### src/rtl/mic_filter_pkg.sv
// Shared definitions for the microphone filter: control word layout, FSM states,
// and the saturation range test used by the gain stage.
package mic_filter_pkg;

    localparam int CNTL_EN     = 0;
    localparam int CNTL_CLR    = 1;
    localparam int CNTL_L_LSB  = 2;
    localparam int CNTL_L_W    = 3;
    localparam int CNTL_G_LSB  = 5;
    localparam int CNTL_G_W    = 4;
    localparam int CNTL_MUTE   = 9;
    localparam int CNTL_USED_W = 10;

    typedef enum logic {
        FLUSH,
        RUN
    } state_t;

    // True when v is representable as a w-bit two's complement number.
    function automatic logic fits_signed(input logic signed [63:0] v, input int w);
        logic signed [63:0] hi;
        logic signed [63:0] lo;
        hi = (64'sd1 <<< (w - 1)) - 64'sd1;
        lo = -(64'sd1 <<< (w - 1));
        return (v >= lo) && (v <= hi);
    endfunction

endpackage

### src/rtl/mic_filter_if.sv
// Sample stream bundle: upstream valid/ready input and downstream valid/ready output.
interface mic_filter_if #(
    parameter int DATA_W = 16
);
    logic signed [DATA_W-1:0] in_data;
    logic                     in_valid;
    logic                     in_ready;
    logic signed [DATA_W-1:0] out_data;
    logic                     out_valid;
    logic                     out_ready;

    modport master (
        output in_data, in_valid, out_ready,
        input  in_ready, out_data, out_valid
    );

    modport slave (
        input  in_data, in_valid, out_ready,
        output in_ready, out_data, out_valid
    );
endinterface

### src/rtl/mic_filter_sat_shift.sv
// Gain stage: left-shifts the window average by G and saturates back to the
// sample width, flagging when saturation changed the value.
module mic_filter_sat_shift
    import mic_filter_pkg::*;
#(
    parameter int DATA_W = 16
) (
    input  logic signed [DATA_W-1:0] avg,
    input  logic [CNTL_G_W-1:0]      gain,
    output logic signed [DATA_W-1:0] result,
    output logic                     clip
);
    localparam int WIDE_W = DATA_W + 15;
    localparam logic signed [DATA_W-1:0] SAT_MAX = {1'b0, {(DATA_W-1){1'b1}}};
    localparam logic signed [DATA_W-1:0] SAT_MIN = {1'b1, {(DATA_W-1){1'b0}}};

    logic signed [WIDE_W-1:0] wide;

    assign wide   = $signed({{15{avg[DATA_W-1]}}, avg}) <<< gain;
    assign clip   = !fits_signed(64'(wide), DATA_W);
    assign result = clip ? (wide[WIDE_W-1] ? SAT_MIN : SAT_MAX) : wide[DATA_W-1:0];
endmodule

### src/rtl/mic_filter_core.sv
// Streaming moving-average filter with gain, saturation, mute and bypass.
//   state | meaning
//   FLUSH | one or more cycles clearing history/sum/wr_ptr; input stalled
//   RUN   | accepting samples, one per clock
module mic_filter_core
    import mic_filter_pkg::*;
#(
    parameter int DATA_W   = 16,
    parameter int MAX_LOG2 = 4,
    parameter int CNT_W    = 16
) (
    input  logic             clk,
    input  logic             reset_n,
    input  logic [31:0]      cntl,
    mic_filter_if.slave      bus,
    output logic [CNT_W-1:0] clip_count,
    output logic             flushing
);
    localparam int DEPTH = 2 ** MAX_LOG2;
    localparam int SUM_W = DATA_W + MAX_LOG2;

    state_t                   state;
    logic [CNTL_USED_W-1:0]   cntl_q;
    logic                     en_prev;
    logic [CNTL_L_W-1:0]      l_prev;
    logic [CNTL_L_W-1:0]      l_raw;
    logic [CNTL_L_W-1:0]      l_eff;
    logic signed [DATA_W-1:0] history [DEPTH];
    logic signed [SUM_W-1:0]  sum;
    logic signed [SUM_W-1:0]  sum_n;
    logic [MAX_LOG2-1:0]      wr_ptr;
    logic [MAX_LOG2-1:0]      rd_ptr;
    logic [MAX_LOG2:0]        win;
    logic signed [DATA_W-1:0] avg;
    logic signed [DATA_W-1:0] sat_out;
    logic signed [DATA_W-1:0] result;
    logic                     clip;
    logic                     accept;
    logic                     en;
    logic                     clr;
    logic                     mute;
    logic                     restart;
    logic                     unused_cntl;

    assign unused_cntl = ^cntl[31:CNTL_USED_W];

    assign en    = cntl_q[CNTL_EN];
    assign clr   = cntl_q[CNTL_CLR];
    assign mute  = cntl_q[CNTL_MUTE];
    assign l_raw = cntl_q[CNTL_L_LSB +: CNTL_L_W];
    assign l_eff = (int'(l_raw) > MAX_LOG2) ? CNTL_L_W'(MAX_LOG2) : l_raw;

    // Full-depth window wraps to wr_ptr itself: the slot about to be overwritten.
    assign win    = (MAX_LOG2+1)'(1) << l_eff;
    assign rd_ptr = MAX_LOG2'({1'b0, wr_ptr} - win);
    assign sum_n  = sum + SUM_W'(bus.in_data) - SUM_W'(history[rd_ptr]);
    assign avg    = DATA_W'(sum_n >>> l_eff);

    mic_filter_sat_shift #(.DATA_W(DATA_W)) u_sat (
        .avg    (avg),
        .gain   (cntl_q[CNTL_G_LSB +: CNTL_G_W]),
        .result (sat_out),
        .clip   (clip)
    );

    assign result       = mute ? '0 : (en ? sat_out : bus.in_data);
    assign bus.in_ready = (state == RUN) && (!bus.out_valid || bus.out_ready);
    assign accept       = bus.in_valid && bus.in_ready;
    assign restart      = clr || (l_eff != l_prev) || (en && !en_prev);
    assign flushing     = (state == FLUSH);

    always_ff @(posedge clk or negedge reset_n) begin
        if (!reset_n) begin
            state         <= FLUSH;
            cntl_q        <= '0;
            en_prev       <= 1'b0;
            l_prev        <= '0;
            sum           <= '0;
            wr_ptr        <= '0;
            bus.out_valid <= 1'b0;
            bus.out_data  <= '0;
            clip_count    <= '0;
            for (int i = 0; i < DEPTH; i++) history[i] <= '0;
        end else begin
            cntl_q  <= cntl[CNTL_USED_W-1:0];
            en_prev <= en;
            l_prev  <= l_eff;

            case (state)
                FLUSH: begin
                    for (int i = 0; i < DEPTH; i++) history[i] <= '0;
                    sum    <= '0;
                    wr_ptr <= '0;
                    if (!clr) state <= RUN;
                end
                RUN: begin
                    if (restart) state <= FLUSH;
                    if (accept && en) begin
                        history[wr_ptr] <= bus.in_data;
                        sum             <= sum_n;
                        wr_ptr          <= wr_ptr + MAX_LOG2'(1);
                    end
                end
                default: state <= FLUSH;
            endcase

            // Output register is independent of FLUSH so a pending sample survives it.
            if (accept) begin
                bus.out_data  <= result;
                bus.out_valid <= 1'b1;
                if (en && clip && !(&clip_count)) clip_count <= clip_count + CNT_W'(1);
            end else if (bus.out_ready) begin
                bus.out_valid <= 1'b0;
            end
        end
    end
endmodule

### src/flat_wrapper.sv
// flat-port wrapper written by rule: the top's interface ports become plain ports
module mic_filter_core_flat import mic_filter_pkg::*;
#(
    parameter int DATA_W   = 16,
    parameter int MAX_LOG2 = 4,
    parameter int CNT_W    = 16
)
  (clk, reset_n, cntl, clip_count, flushing, bus_in_data, bus_in_valid, bus_out_ready, bus_in_ready, bus_out_data, bus_out_valid);
  mic_filter_if #(.DATA_W(DATA_W)) bus_i ();
  input  logic clk;
  input  logic reset_n;
  input  logic [31:0] cntl;
  output logic [CNT_W-1:0] clip_count;
  output logic flushing;
  input wire logic [$bits(bus_i.in_data)-1:0] bus_in_data;
  input wire logic [$bits(bus_i.in_valid)-1:0] bus_in_valid;
  input wire logic [$bits(bus_i.out_ready)-1:0] bus_out_ready;
  output wire logic [$bits(bus_i.in_ready)-1:0] bus_in_ready;
  output wire logic [$bits(bus_i.out_data)-1:0] bus_out_data;
  output wire logic [$bits(bus_i.out_valid)-1:0] bus_out_valid;
  assign bus_i.in_data = bus_in_data;
  assign bus_i.in_valid = bus_in_valid;
  assign bus_i.out_ready = bus_out_ready;
  assign bus_in_ready = bus_i.in_ready;
  assign bus_out_data = bus_i.out_data;
  assign bus_out_valid = bus_i.out_valid;
  mic_filter_core #(.DATA_W(DATA_W), .MAX_LOG2(MAX_LOG2), .CNT_W(CNT_W)) u_core (.clk(clk), .reset_n(reset_n), .cntl(cntl), .bus(bus_i), .clip_count(clip_count), .flushing(flushing));
endmodule
### config.mk
export PLATFORM = ihp-sg13g2
export DESIGN_NAME = mic_filter_core_flat
export DESIGN_NICKNAME = d
export VERILOG_FILES = /design/src/rtl/mic_filter_pkg.sv /design/src/rtl/mic_filter_if.sv /design/src/rtl/mic_filter_sat_shift.sv /design/src/rtl/mic_filter_core.sv /design/src/flat_wrapper.sv
export SDC_FILE = /design/constraint.sdc
export NUM_CORES = 1
export LEC_CHECK = 0
export BUFFER_PORTS_ARGS = -buffer_cell sg13g2_buf_2
export CORE_ASPECT_RATIO = 1.5
export CORE_MARGIN = 17
export CORE_UTILIZATION = 50
export CTS_CLUSTER_SIZE = 6
export DETAILED_ROUTE_END_ITERATION = 8
export PLACE_DENSITY = 0.64
export SETUP_SLACK_MARGIN = 0.4
export SLEW_MARGIN = 10
export SYNTH_ARGS = -nofsm -noshare
export SYNTH_HDL_FRONTEND = slang
export SYNTH_SLANG_ARGS = --single-unit
### constraint.sdc
create_clock -name clk -period 5.3 [get_ports clk]
set_input_delay 0.53 -clock clk [delete_from_list [all_inputs] [get_ports clk]]
set_output_delay 0.53 -clock clk [all_outputs]
set_load 0.02 [all_outputs]
### Word level (Yosys, flattened, before mapping)

Cells that the tools add are included.

* logic and storage cells: 84
* register bits after elaboration: 328
* output and inout bits: 35
* bits of input ports: 52

* bitwise gates (word level): 3
* add/subtract/negate cells: 5
* shift-type cells: 3
* equal/unequal tests: 2
* reduce and logical (&&, ||, !) cells: 18
* multiplexer cells: 22
* magnitude comparators: 6

Operators by type and width (count)
* $pmux 256 s2: 1
* $bwmux 256: 1
* $mux 256: 1
* $mux 16: 7
* $bmux 16 s4: 1
* $demux 16 s4: 1
* $pmux 20 s2: 1
* $ge 31x16->1 const B: 1
* $le 31x16->1 const B: 1
* $sshl 16x4->31: 1
* $add 20x16->20: 1
* $mux 20: 1
* $sshr 20x3->16: 1
* $sub 20x16->20: 1
* $add 16x1->16 const B: 1
* $reduce_and 16->1: 1
* $ge 5x5->1 const B: 2
* $not 4->5: 2
* $logic_and 1x1->1: 8
* $pmux 4 s2: 1
* $lt 5x1->1 const B: 1
* $add 4x1->4 const B: 1
* $logic_not 1->1: 4
* $mux 1: 4
* 12 further kinds: 14

### Depth between registers and ports, before layout

Gate-level depths: netlist of run 1.

* depth in word-level cells: 17
* mapped depth: 38
* depth with buffers taken out: 21

### Hierarchy

From an unflattened synthesis of run 1, not the netlist that was laid out.

* cells, all modules: 2591
* area total of the unflattened synthesis: 39245.1 µm²

By module, submodules not included
* mic_filter_core: cells each 2420, sequential area each 16068.3 µm², times used 1, area each 37035.4 µm²
* mic_filter_sat_shift: cells each 171, sequential area each 0.0 µm², times used 1, area each 2209.7 µm²

### Least setup slack after synthesis of run 1

OpenSTA, ideal clock, no wires.

* path kind: reg-to-reg
* start point: register u_core.cntl_q[3]
* end point: register u_core.clip_count[10]
* clock period less this slack: 4.323 ns
* path slack: 0.977 ns
* arrival time: 4.196 ns
* setup time: 0.127 ns
* cell stages (with the launch flop): 35
* buffers on the path: 13
* data required time: 5.173 ns
* cell sequence: dfrbpq_1 -> buf_8 -> or2_1 -> buf_4 -> nor2_2 -> buf_8 -> xnor2_1 -> buf_8 -> buf_16 -> buf_8 -> mux4_1 -> mux4_1 -> o21ai_1 -> a21o_1 -> nand4_1 -> buf_8 -> a221oi_1 -> buf_4 -> o21ai_1 -> buf_2 -> and4_1 -> nor3_1 -> mux2_1 -> nor3_1 -> buf_4 -> mux4_1 -> mux4_1 -> and2_1 -> and4_1 -> buf_8 -> a221oi_1 -> buf_4 -> buf_8 -> o21ai_1 -> xnor2_1

* word-level cells in the longest chain between the ends: 17
* elaborated cells between the ends (all ways): 18
* classes of those cells: 2 x add/sub; 3 x order compare; 3 x shift; 4 x mux; 1 x bitwise; 5 x reduce/logical

RTL lines
* start: declaration: line mic_filter_core.sv:23 `logic [CNTL_USED_W-1:0] cntl_q;`
* start signal: assignment: line mic_filter_core.sv:85 `cntl_q <= cntl[CNTL_USED_W-1:0];`
* $gt 3x3->1: line mic_filter_core.sv:51 `assign l_eff = (int'(l_raw) > MAX_LOG2) ? CNTL_L_W'(MAX_LOG2) : l_raw;`
* $mux 3 (*): line mic_filter_core.sv:51
* $shl 1x3->4: line mic_filter_core.sv:54 `assign win = (MAX_LOG2+1)'(1) << l_eff;`
* $sub 4x4->4: line mic_filter_core.sv:55 `assign rd_ptr = MAX_LOG2'({1'b0, wr_ptr} - win);`
* $not 4->5 (not written as such): line mic_filter_core.sv:56 `assign sum_n = sum + SUM_W'(bus.in_data) - SUM_W'(history[rd_ptr]);`
* $bmux 16 s4: line mic_filter_core.sv:56
* $mux 16 (not written as such) (2 in series): line mic_filter_core.sv:56
* $sub 20x16->20: line mic_filter_core.sv:56
* $sshr 20x3->16 (*): line mic_filter_core.sv:57 `assign avg = DATA_W'(sum_n >>> l_eff);`
* $sshl 16x4->31 (*): line mic_filter_sat_shift.sv:19 `assign wide = $signed({{15{avg[DATA_W-1]}}, avg}) <<< gain;`
* $ge 31x16->1 / $le 31x16->1 (equally long branches): line mic_filter_pkg.sv:25 `return (v >= lo) && (v <= hi);`
* $logic_and 1x1->1 (*): line mic_filter_pkg.sv:25
* $logic_not 1->1 (*): line mic_filter_sat_shift.sv:20 `assign clip = !fits_signed(64'(wide), DATA_W);`
* $logic_and 1x1->1 (*) (2 in series): line mic_filter_core.sv:111 `if (en && clip && !(&clip_count)) clip_count <= clip_count + CNT_W'(1);`
* $reduce_and 2->1 (no line) (*)
* end signal: assignment: line mic_filter_core.sv:111
* end: declaration: line mic_filter_core.sv:16 `output logic [CNT_W-1:0] clip_count,`

Every way passes the cells marked *; elsewhere a longest branch is shown, timed or not. The select of a mux whose other input is x is not followed.
A chain may end at the register's enable or synchronous reset.

### Worst setup path after layout of run 1

* start point: register u_core.cntl_q[3]
* end point: register u_core.bus.out_data[3] (netlist name)

* word-level cells in the longest chain between the ends: 16
* elaborated cells between the ends (all ways): 18
* classes of those cells: 2 x add/sub; 3 x order compare; 3 x shift; 8 x mux; 1 x bitwise; 1 x reduce/logical

RTL lines
* $gt 3x3->1: line mic_filter_core.sv:51
* $mux 3 (*): line mic_filter_core.sv:51
* $shl 1x3->4: line mic_filter_core.sv:54
* $sub 4x4->4: line mic_filter_core.sv:55
* $not 4->5 (not written as such): line mic_filter_core.sv:56
* $bmux 16 s4: line mic_filter_core.sv:56
* $mux 16 (not written as such) (2 in series): line mic_filter_core.sv:56
* $sub 20x16->20: line mic_filter_core.sv:56
* $sshr 20x3->16 (*): line mic_filter_core.sv:57
* $sshl 16x4->31 (*): line mic_filter_sat_shift.sv:19
* $ge 31x16->1 / $le 31x16->1 (equally long branches): line mic_filter_pkg.sv:25
* $logic_and 1x1->1: line mic_filter_pkg.sv:25
* $mux 16 (*): line mic_filter_sat_shift.sv:21 `assign result = clip ? (wide[WIDE_W-1] ? SAT_MIN : SAT_MAX) : wide[DATA_W-1:0];`
* $mux 16 (*) (2 in series): line mic_filter_core.sv:66 `assign result = mute ? '0 : (en ? sat_out : bus.in_data);`

Marked as above.

==> results.yml, run 1 <==
detailed_routing:
  vias: 22200
  wirelength_um: 102200
  viasPerCell: 7.227
  drt_first_iter_violations: 1986
  routedWlPerCell_um: 33.26
  drtPass1Iterations: 5
  ant_nets: 0
  drc_errors: 0
worst_setup_path:
  slowest_delay_ns: 0.29
  worst_path_max_delay_cell: "a221oi_1"
  critical_path.startpoint_type: "flop"
  cp_data_required_time_ns: 5.46
  cp_max_fo: 8
  cp-end-kind: "flop"
  arrival_ns: 5.01
  path_class: "flop to flop"
layout:
  nets: 3124
  ff_latch_area_mm2: 0.01608
  multi_input_area_mm2: 0.02137
  instances_no_fill: 3072
  fillers: 4413
  fin_area_mm2: 0.04644
  syn_to_final_growth_pct: 13.03
  antennaDiodeCount: 0
  layout-drive-gt1-share_pct: 9.635
timing:
  relSlewSlack_pct: 77.35
  hold_violations: 0
  max_freq_ghz: 0.2060
  finalMaxSlewViolations: 0
  setup_viol: 0
  timing.hold.ws_ns: 0.2390
  finalCritPeriodShare_pct: 91.58
  finClkSkew_ns: 0.01089
  setup-tns-final_ns: 0
  setup_ws_ns: 0.4462
  fin_crit_ns: 4.854
  drv_fanout: 0
  tightest_slew_ns: 0.5679
  rsz0062_at_grt: "true"
floorplan:
  die_x_um: 268.1
  core-area_mm2: 0.08129
  row_count: 92
  well_tap_count: 0
  die_h_um: 385.1
  io_pins: 87
  initial_utilization_pct: 50.54
  die-area_mm2: 0.1032
pwr:
  power_frac_seq_pct: 46.2
  power_density_mw_per_mm2: 161.5
  clkPwrFrac_pct: 34.8
  switchingPower_mw: 1.683
  p_int_mw: 5.814
  switching_share_pct: 22.44
  comb_power_share_pct: 19.0
  p_leak_nw: 2445
  ir_worst_vdd_uv: 6773
yosys:
  syn-num-nets: 2762
  synth_most_common_cell: "nor2_1"
  synth_top_area_share_pct: 39.11
  ys_types: 39
  yosys_most_used_dff: "dfrbpq_1"
  ys_seq_area_share_pct: 39.11
  avgSynthCellArea_um2: 15.16
  synth_area_leaders: "dfrbpq_1 39%, mux4_1 8.9%, a21oi_1 7.1%"
  ys_ff_latch: 328
  synth_cells: 2710
  synth_common_cells: "401 x nor2_1, 328 x dfrbpq_1, 321 x a21oi_1"
  synth_largest_area_cell: "dfrbpq_1"
  synthesis.area_mm2: 0.04109
  yosys_warnings: 1
place:
  globalplace.congestion: 0.5035
  dp_slack_ns: 0.05939
  placed_cells: 2825
  hpwl_um: 78240
  placed_area_mm2: 0.04141
  io_buffers: 64
clocking:
  clock_latency_ns: 0.29
  cts_sinks: 328
  cts_root_buf: "buf_16"
  cts.path.max_buffers: 3
  cts_hold_buf: 0
  cts_buffers: 64
  clkSlewWorstSetupHoldPaths_ns: 0.02
  cts_tree: "built"
  htreeDepth: 3
hold_path:
  min_path_type: "flop to flop"
global_route:
  antenna_found_initial: 0
  grt_pass1_vias: 20150
  gr-total-overflow: 0
  grt_max_degree: 9
  grt_usage_pct: 12.41
  grt_pass1_wl_um: 149800
status:
  status: "finished clean"
flow_run:
  cap_violations: 0
[cells in the final DEF (no fill, tap or decap), types with 59 or more instances in the layout]
cell type	netlist	layout
xnor2_1	59	59
buf_16	4	68
and2_1	78	76
buf_2	47	120
mux4_1	96	96
a221oi_1	70	70
inv_1	112	111
nand2_1	222	221
nor2_1	401	394
buf_1	232	464
o21ai_1	211	211
nand3_1	77	77
a21oi_1	321	310
dfrbpq_1	328	323
[worst paths after layout]
| check | end | startpoint | slack (ns) | cells past startpoint |
|---|---|---|---|---|
| setup / recovery | u_core.bus.out_data[3]$_DFFE_PN0P_ | u_core.cntl_q[3]$_DFF_PN0_ | 0.45 | 32 |
| hold / removal | u_core.state$_DFF_PN0_ | u_core.cntl_q[1]$_DFF_PN0_ | 0.24 | 1 |
| setup reg to reg | u_core.bus.out_data[3]$_DFFE_PN0P_ | u_core.cntl_q[3]$_DFF_PN0_ | 0.45 | 32 |
| hold reg to reg | u_core.state$_DFF_PN0_ | u_core.cntl_q[1]$_DFF_PN0_ | 0.24 | 1 |
| max in group asynchronous | u_core.history[173]$_DFFE_PN0P_ | reset_n | 3.39 | 6 |
| min in group asynchronous | u_core.history[149]$_DFFE_PN0P_ | reset_n | 0.52 | 1 |
[metrics by stage]
| stage | power (mW) | util, % |
|---|---|---|
| 2_1_floorplan | 4.390 | - |
| 3_3_place_gp | 4.676 | 50.94 |
| 3_5_place_dp | 4.691 | 50.94 |
| 4_1_cts | 7.322 | 55.16 |
| 5_1_grt | 7.705 | 57.13 |
| 6_report | 7.499 | 57.13 |
[layer usage]
metal | part of all wire (%) | routed length [µm] | up-vias | GRT usage, %
Metal3 | 37 | 37410 | 1218 | 15.95
Metal2 | 53 | 54130 | 10510 | 34.32
Metal1 | - | - | 10460 | -
Metal5 | 0.030 | 31 | - | 0
Metal4 | 10 | 10600 | 8 | 1.555
[registers in the layout, summed over array words and instances, names as in the netlist, 3 cells and up]
signal               flops
u_core.history         256
u_core.sum              20
u_core.bus.out_data     16
u_core.clip_count       16
u_core.cntl_q           10
u_core.wr_ptr            4
u_core.l_prev            3
[final cells by class]
type,count,area share [%]
Clock buffer,65,6.349
Clock inverter,1,0.01563
Sequential cell,328,34.62
Timing Repair Buffer,628,11.68
Inverter,112,1.317
Multi-Input combinational cell,1938,46.02
[power by group through the flow]
stage                     Clock [mW]  Combinational, mW  Sequential [mW]
final                           2.61               1.43             3.46
after global routing            2.70               1.53             3.47
after CTS                       2.61               1.25             3.46
after detailed placement           0               1.20             3.49
after global placement             0               1.19             3.49
after floorplan                    0              0.891             3.50
[kinds of logic (layout without fill, tap and decap cells)]
kind of cell              Yosys count  after routing  synth area share (%)
AOI/OAI and AO/OA                 685            685                 16.67
xor gates and xnor gates           75             75                 2.650
buffers and inverters             444            806                 9.322
DFF                               328            328                 39.11
muxes                             144            144                 11.03
and+or+nand+nor                  1034           1034                 21.23
[critical path: cells and delay by family, from the launching register on]
| family | cells | cell delay [ns] |
|---|---|---|
| XOR/XNOR | 1 | 0.13 |
| multiplexers | 4 | 0.91 |
| flip-flops | 1 | 0.25 |
| buffers and inverters | 12 | 1.36 |
| AND/OR/NAND/NOR | 8 | 0.99 |
| AO/OA/AOI/OAI | 7 | 1.10 |
[what timing repair did]
item,4_1_cts,5_1_grt
setup buffers,49,132
setup endpoints to repair,31,32
pin swaps,29,90
gates resized for setup,23,107
Note: power is estimated with default switching activity, not from simulation.
==> inputs of run 2 (changes only) <==
- REMOVE_ABC_BUFFERS: unset -> 1
- SKIP_CTS_REPAIR_TIMING: unset -> 1
==> run 2 against run 1 <==
  * Sequential power barely moved
  * Flip-flop and latch count unchanged
  * Critical path type unchanged
  * Via count rose by 0.44%
  * Clock skew is 0.00076 ns higher
  * Final area rose by 0.21%
  * Routed wire length rose by 2.1%
  * Count of clock-buffer cells in the layout is the same
  * Power shrank 0.29%
  * Die area did not move
  * Sequential share of layout area down 0.081 points
  * Setup slack better by 0.021 ns
  * Utilization is 0.12 points higher
==> results.yml, run 2 (same netlist as run 1, synthesis figures left out) <==
status:
  status: "finished clean"
worst_setup_path:
  slowest_delay_ns: 0.26
  arrival_ns: 4.99
  path_class: "flop to flop"
  critical_path.startpoint_type: "flop"
  cpMostUsedCell: "buf_1"
  cp-end-kind: "flop"
  cp_max_fo: 8
  worst_path_max_delay_cell: "mux4_1"
  cp_data_required_time_ns: 5.46
global_route:
  grt_pass1_vias: 20330
  grt_usage_pct: 12.71
  grt_pass1_wl_um: 152800
  gr-total-overflow: 0
  antenna_found_initial: 1
  grt_max_degree: 9
timing:
  finClkSkew_ns: 0.01166
  tightest_slew_ns: 0.5564
  fin_crit_ns: 4.833
  hold_violations: 0
  drv_fanout: 0
  setup_ws_ns: 0.4672
  max_freq_ghz: 0.2069
  setup_viol: 0
  timing.hold.ws_ns: 0.2490
  setup-tns-final_ns: 0
  relSlewSlack_pct: 77.81
  finalMaxSlewViolations: 0
  rsz0062_at_grt: "false"
  finalCritPeriodShare_pct: 91.18
layout:
  fillers: 4445
  mostFrequentLayoutCells: "443 x buf_1, 397 x nor2_1, 325 x dfrbpq_1"
  reg_top3: "u_core.history (256), u_core.sum (20)"
  largest_register_ffs: 256
  syn_to_final_growth_pct: 13.27
  final_util_pct: 57.25
  top_register: "u_core.history"
  layout-drive-gt1-share_pct: 9.951
  antennaDiodeCount: 0
  final_common_cell: "buf_1"
  nets: 3117
hold_path:
  min_path_type: "flop to flop"
floorplan:
  core-area_mm2: 0.08129
  die_x_um: 268.1
  well_tap_count: 0
  io_pins: 87
  row_count: 92
  initial_utilization_pct: 50.54
  die-area_mm2: 0.1032
  die_h_um: 385.1
pwr:
  p_leak_nw: 2435
  ir_worst_vdd_uv: 3377
  design_power_total_mw: 7.477
  power_density_mw_per_mm2: 160.7
detailed_routing:
  viasPerCell: 7.275
  ant_nets: 0
  drtPass1Iterations: 5
  drc_errors: 0
  vias: 22300
  drt_first_iter_violations: 2111
  routedWlPerCell_um: 34.03
  wirelength_um: 104300
clocking:
  cts_sinks: 328
  cts_tree: "built"
  cts_buffers: 64
  cts.path.max_buffers: 3
  cts_root_buf: "buf_16"
  clock_latency_ns: 0.29
  clkSlewWorstSetupHoldPaths_ns: 0.03
  htreeDepth: 3
flow_run:
  cap_violations: 0
place:
  globalplace.congestion: 0.6489
  hpwl_um: 81020
  dp_slack_ns: 0.09541
  io_buffers: 64
==> run 2: layout make-up <==
class / instances / area (µm²) / share of cell area [%]
sequential: 328 / 16070 / 34.54
clock buffer: 65 / 2948 / 6.335
multi-input combinational: 1938 / 21390 / 45.96
clock inverter: 1 / 7.258 / 0.01559
timing repair buffer: 621 / 5510 / 11.84
inverter: 112 / 609.6 / 1.310
==> run 2: final timing paths <==
path                                                  from                                 to  slack (ns)  depth (start not counted)
worst max register to register  u_core.cntl_q[3]$_DFF_PN0_   u_core.clip_count[9]$_DFFE_PN0P_        0.47                         36
worst max-delay path            u_core.cntl_q[3]$_DFF_PN0_   u_core.clip_count[9]$_DFFE_PN0P_        0.47                         36
min in group asynchronous                          reset_n  u_core.clip_count[15]$_DFFE_PN0P_        0.51                          1
worst min-delay path            u_core.cntl_q[1]$_DFF_PN0_             u_core.state$_DFF_PN0_        0.25                          1
max in group asynchronous                          reset_n    u_core.history[121]$_DFFE_PN0P_        3.23                          7
worst min register to register  u_core.cntl_q[1]$_DFF_PN0_             u_core.state$_DFF_PN0_        0.25                          1
==> run 2: critical path, delay by kind of cell, from the launching register on <==
| family | cells | cell delay, ns |
|---|---|---|
| simple gates | 8 | 1.01 |
| buf+inv | 15 | 1.58 |
| xor+xnor | 2 | 0.28 |
| mux | 2 | 0.39 |
| flops | 1 | 0.24 |
| compound gates | 9 | 1.18 |
==> run 2: routing by layer <==
layer / up-vias / track usage [%] / wire (µm)
Metal1: 10460 / - / -
Metal2: 10600 / 33.90 / 53670
Metal3: 1226 / 16.67 / 38930
Metal4: 15 / 2.426 / 11660
Metal5: - / 0 / 57
==> run 2: through the flow <==
step           cells  area (µm²)
6_report        3065       46540
5_1_grt         3065       46540
4_1_cts         2918       44680
3_5_place_dp    2852       41720
3_3_place_gp    2852       41720
2_1_floorplan   2378       37870
==> run 2: where the power goes <==
part / switching [mW] / internal [mW]
sequential: 0.0347 / 3.43
clock: 0.843 / 1.78
combinational: 0.802 / 0.586
total: 1.68 / 5.79
==> inputs of run 3 (changes only) <==
- CORE_UTILIZATION: 50 -> 63
- PLACE_DENSITY: 0.64 -> 0.79
==> run 3 against run 2 <==
  * Combinational power barely moved
  * Utilization is 15 points higher
  * Routed wire length increased by 1.0%
  * Count of clock-buffer cells in the layout did not move
  * Critical endpoint is now u_core.clip_count[3]$_DFFE_PN0P_
  * Largest cell class unchanged
==> results.yml, run 3 (same netlist as run 1, synthesis figures left out) <==
status:
  status: "finished clean"
place:
  globalplace.congestion: 0.5078
  placed_cells: 2823
  io_buffers: 64
  hpwl_um: 77950
global_route:
  gr-total-overflow: 0
  grt_pass1_vias: 20450
  antenna_found_initial: 0
  grt_max_degree: 9
  grt_usage_pct: 15.43
  grt_pass1_wl_um: 151400
hold_path:
  min_path_type: "flop to flop"
  hold_path_depth: 1
clocking:
  clock_latency_ns: 0.29
  cts_root_buf: "buf_16"
  cts_buffers: 64
  htreeDepth: 3
  cts_tree: "built"
  clkSlewWorstSetupHoldPaths_ns: 0.03
  cts_sinks: 328
  cts.path.max_buffers: 3
layout:
  instances_no_fill: 3038
  top_register: "u_core.history"
  largest_register_ffs: 256
  mostFrequentLayoutCells: "428 x buf_1, 395 x nor2_1, 323 x dfrbpq_1"
  syn_to_final_growth_pct: 12.93
  final_common_cell: "buf_1"
  reg_top3: "u_core.history (256), u_core.sum (20)"
  antennaDiodeCount: 0
  fillers: 2758
  layout-drive-gt1-share_pct: 9.809
  nets: 3090
pwr:
  ir_worst_vdd_uv: 3494
  switchingPower_mw: 1.693
  power_density_mw_per_mm2: 161.1
  comb_power_share_pct: 18.7
  switching_share_pct: 22.64
  power_frac_seq_pct: 46.4
  p_leak_nw: 1457
  clkPwrFrac_pct: 35.0
  p_int_mw: 5.783
detailed_routing:
  metal3WireLength_um: 37280
  ant_nets: 0
  drc_errors: 0
  wirelength_um: 105400
  metal2_length_um: 50370
  vias: 23340
  drt_first_iter_violations: 2554
  viasPerCell: 7.684
  drtPass1Iterations: 5
  wl_metal4_um: 17450
  routedWlPerCell_um: 34.69
timing:
  max_freq_ghz: 0.2035
  tightest_slew_ns: 0.5424
  finClkSkew_ns: 0.01285
  relSlewSlack_pct: 78.37
  timing.hold.ws_ns: 0.2297
  hold_violations: 0
  fin_crit_ns: 4.915
  rsz0062_at_grt: "true"
  finalMaxSlewViolations: 0
  drv_fanout: 0
  setup_viol: 0
  finalCritPeriodShare_pct: 92.73
floorplan:
  core-area_mm2: 0.06442
  die-area_mm2: 0.08410
  well_tap_count: 0
  initial_utilization_pct: 63.78
  row_count: 82
  die_h_um: 346.8
  io_pins: 87
  die_x_um: 242.5
worst_setup_path:
  slowest_delay_ns: 0.23
  cp-end-kind: "flop"
  reg2reg_depth: 32
  critical_path.startpoint_type: "flop"
  cp_max_fo: 8
  path_class: "flop to flop"
  cp_data_required_time_ns: 5.44
  worst_path_max_delay_cell: "dfrbpq_2"
  arrival_ns: 5.06
flow_run:
  cap_violations: 0
## run 3: routing by layer
metal / track usage, % / vias up / part of all wire [%]
Metal5: 0 / - / 0.27
Metal4: 4.098 / 44 / 17
Metal3: 19.11 / 1956 / 35
Metal2: 41.03 / 10930 / 48
Metal1: - / 10410 / -
## run 3: layout make-up
type | instances | area [µm²] | share of cell area, %
multi-input cells | 1938 | 21380 | 46.08
flip-flops and latches | 328 | 16080 | 34.65
repair buffers | 594 | 5374 | 11.58
clock buffers | 65 | 2948 | 6.354
inverters | 112 | 609.6 | 1.314
clock inverters | 1 | 7.258 | 0.01564
## run 3: critical path: cells and delay by family, from the launching register on
family / cells / cell delay [ns]
flops: 1 / 0.23
mux: 4 / 0.79
xor+xnor: 1 / 0.13
buf+inv: 11 / 1.33
compound gates: 8 / 1.17
simple gates: 8 / 1.13
## run 3: path summary, 6_finish.rpt
path	start	endpoint	slack, ns
hold reg to reg	u_core.cntl_q[1]$_DFF_PN0_	u_core.state$_DFF_PN0_	0.23
setup reg to reg	u_core.cntl_q[2]$_DFF_PN0_	u_core.clip_count[3]$_DFFE_PN0P_	0.39
max in group asynchronous	reset_n	u_core.history[196]$_DFFE_PN0P_	3.32
min in group asynchronous	reset_n	u_core.sum[12]$_DFFE_PN0P_	0.51
hold / removal	u_core.cntl_q[1]$_DFF_PN0_	u_core.state$_DFF_PN0_	0.23
setup / recovery	u_core.cntl_q[2]$_DFF_PN0_	u_core.clip_count[3]$_DFFE_PN0P_	0.39
## run 3: stage by stage
stage	area, µm²	utilization, %	setup WS (ns)	TNS [ns]	power, mW
after floorplan	37870	-	-4.885	-195.66	4.342
after global placement	41410	64.28	0.2200	0	4.662
after detailed placement	41410	64.28	0.06731	0	4.690
after CTS	44370	68.87	0.004158	0	7.275
after global routing	46400	72.02	0.1377	0	7.650
final	46400	72.02	0.3851	0	7.477
## run 3: power by group through the flow
stage / clock network (mW) / registers, mW / logic, mW
floorplan: 0 / 3.51 / 0.828
global placement: 0 / 3.49 / 1.18
detailed placement: 0 / 3.49 / 1.20
CTS: 2.60 / 3.46 / 1.21
global route: 2.70 / 3.47 / 1.48
finish: 2.62 / 3.47 / 1.40
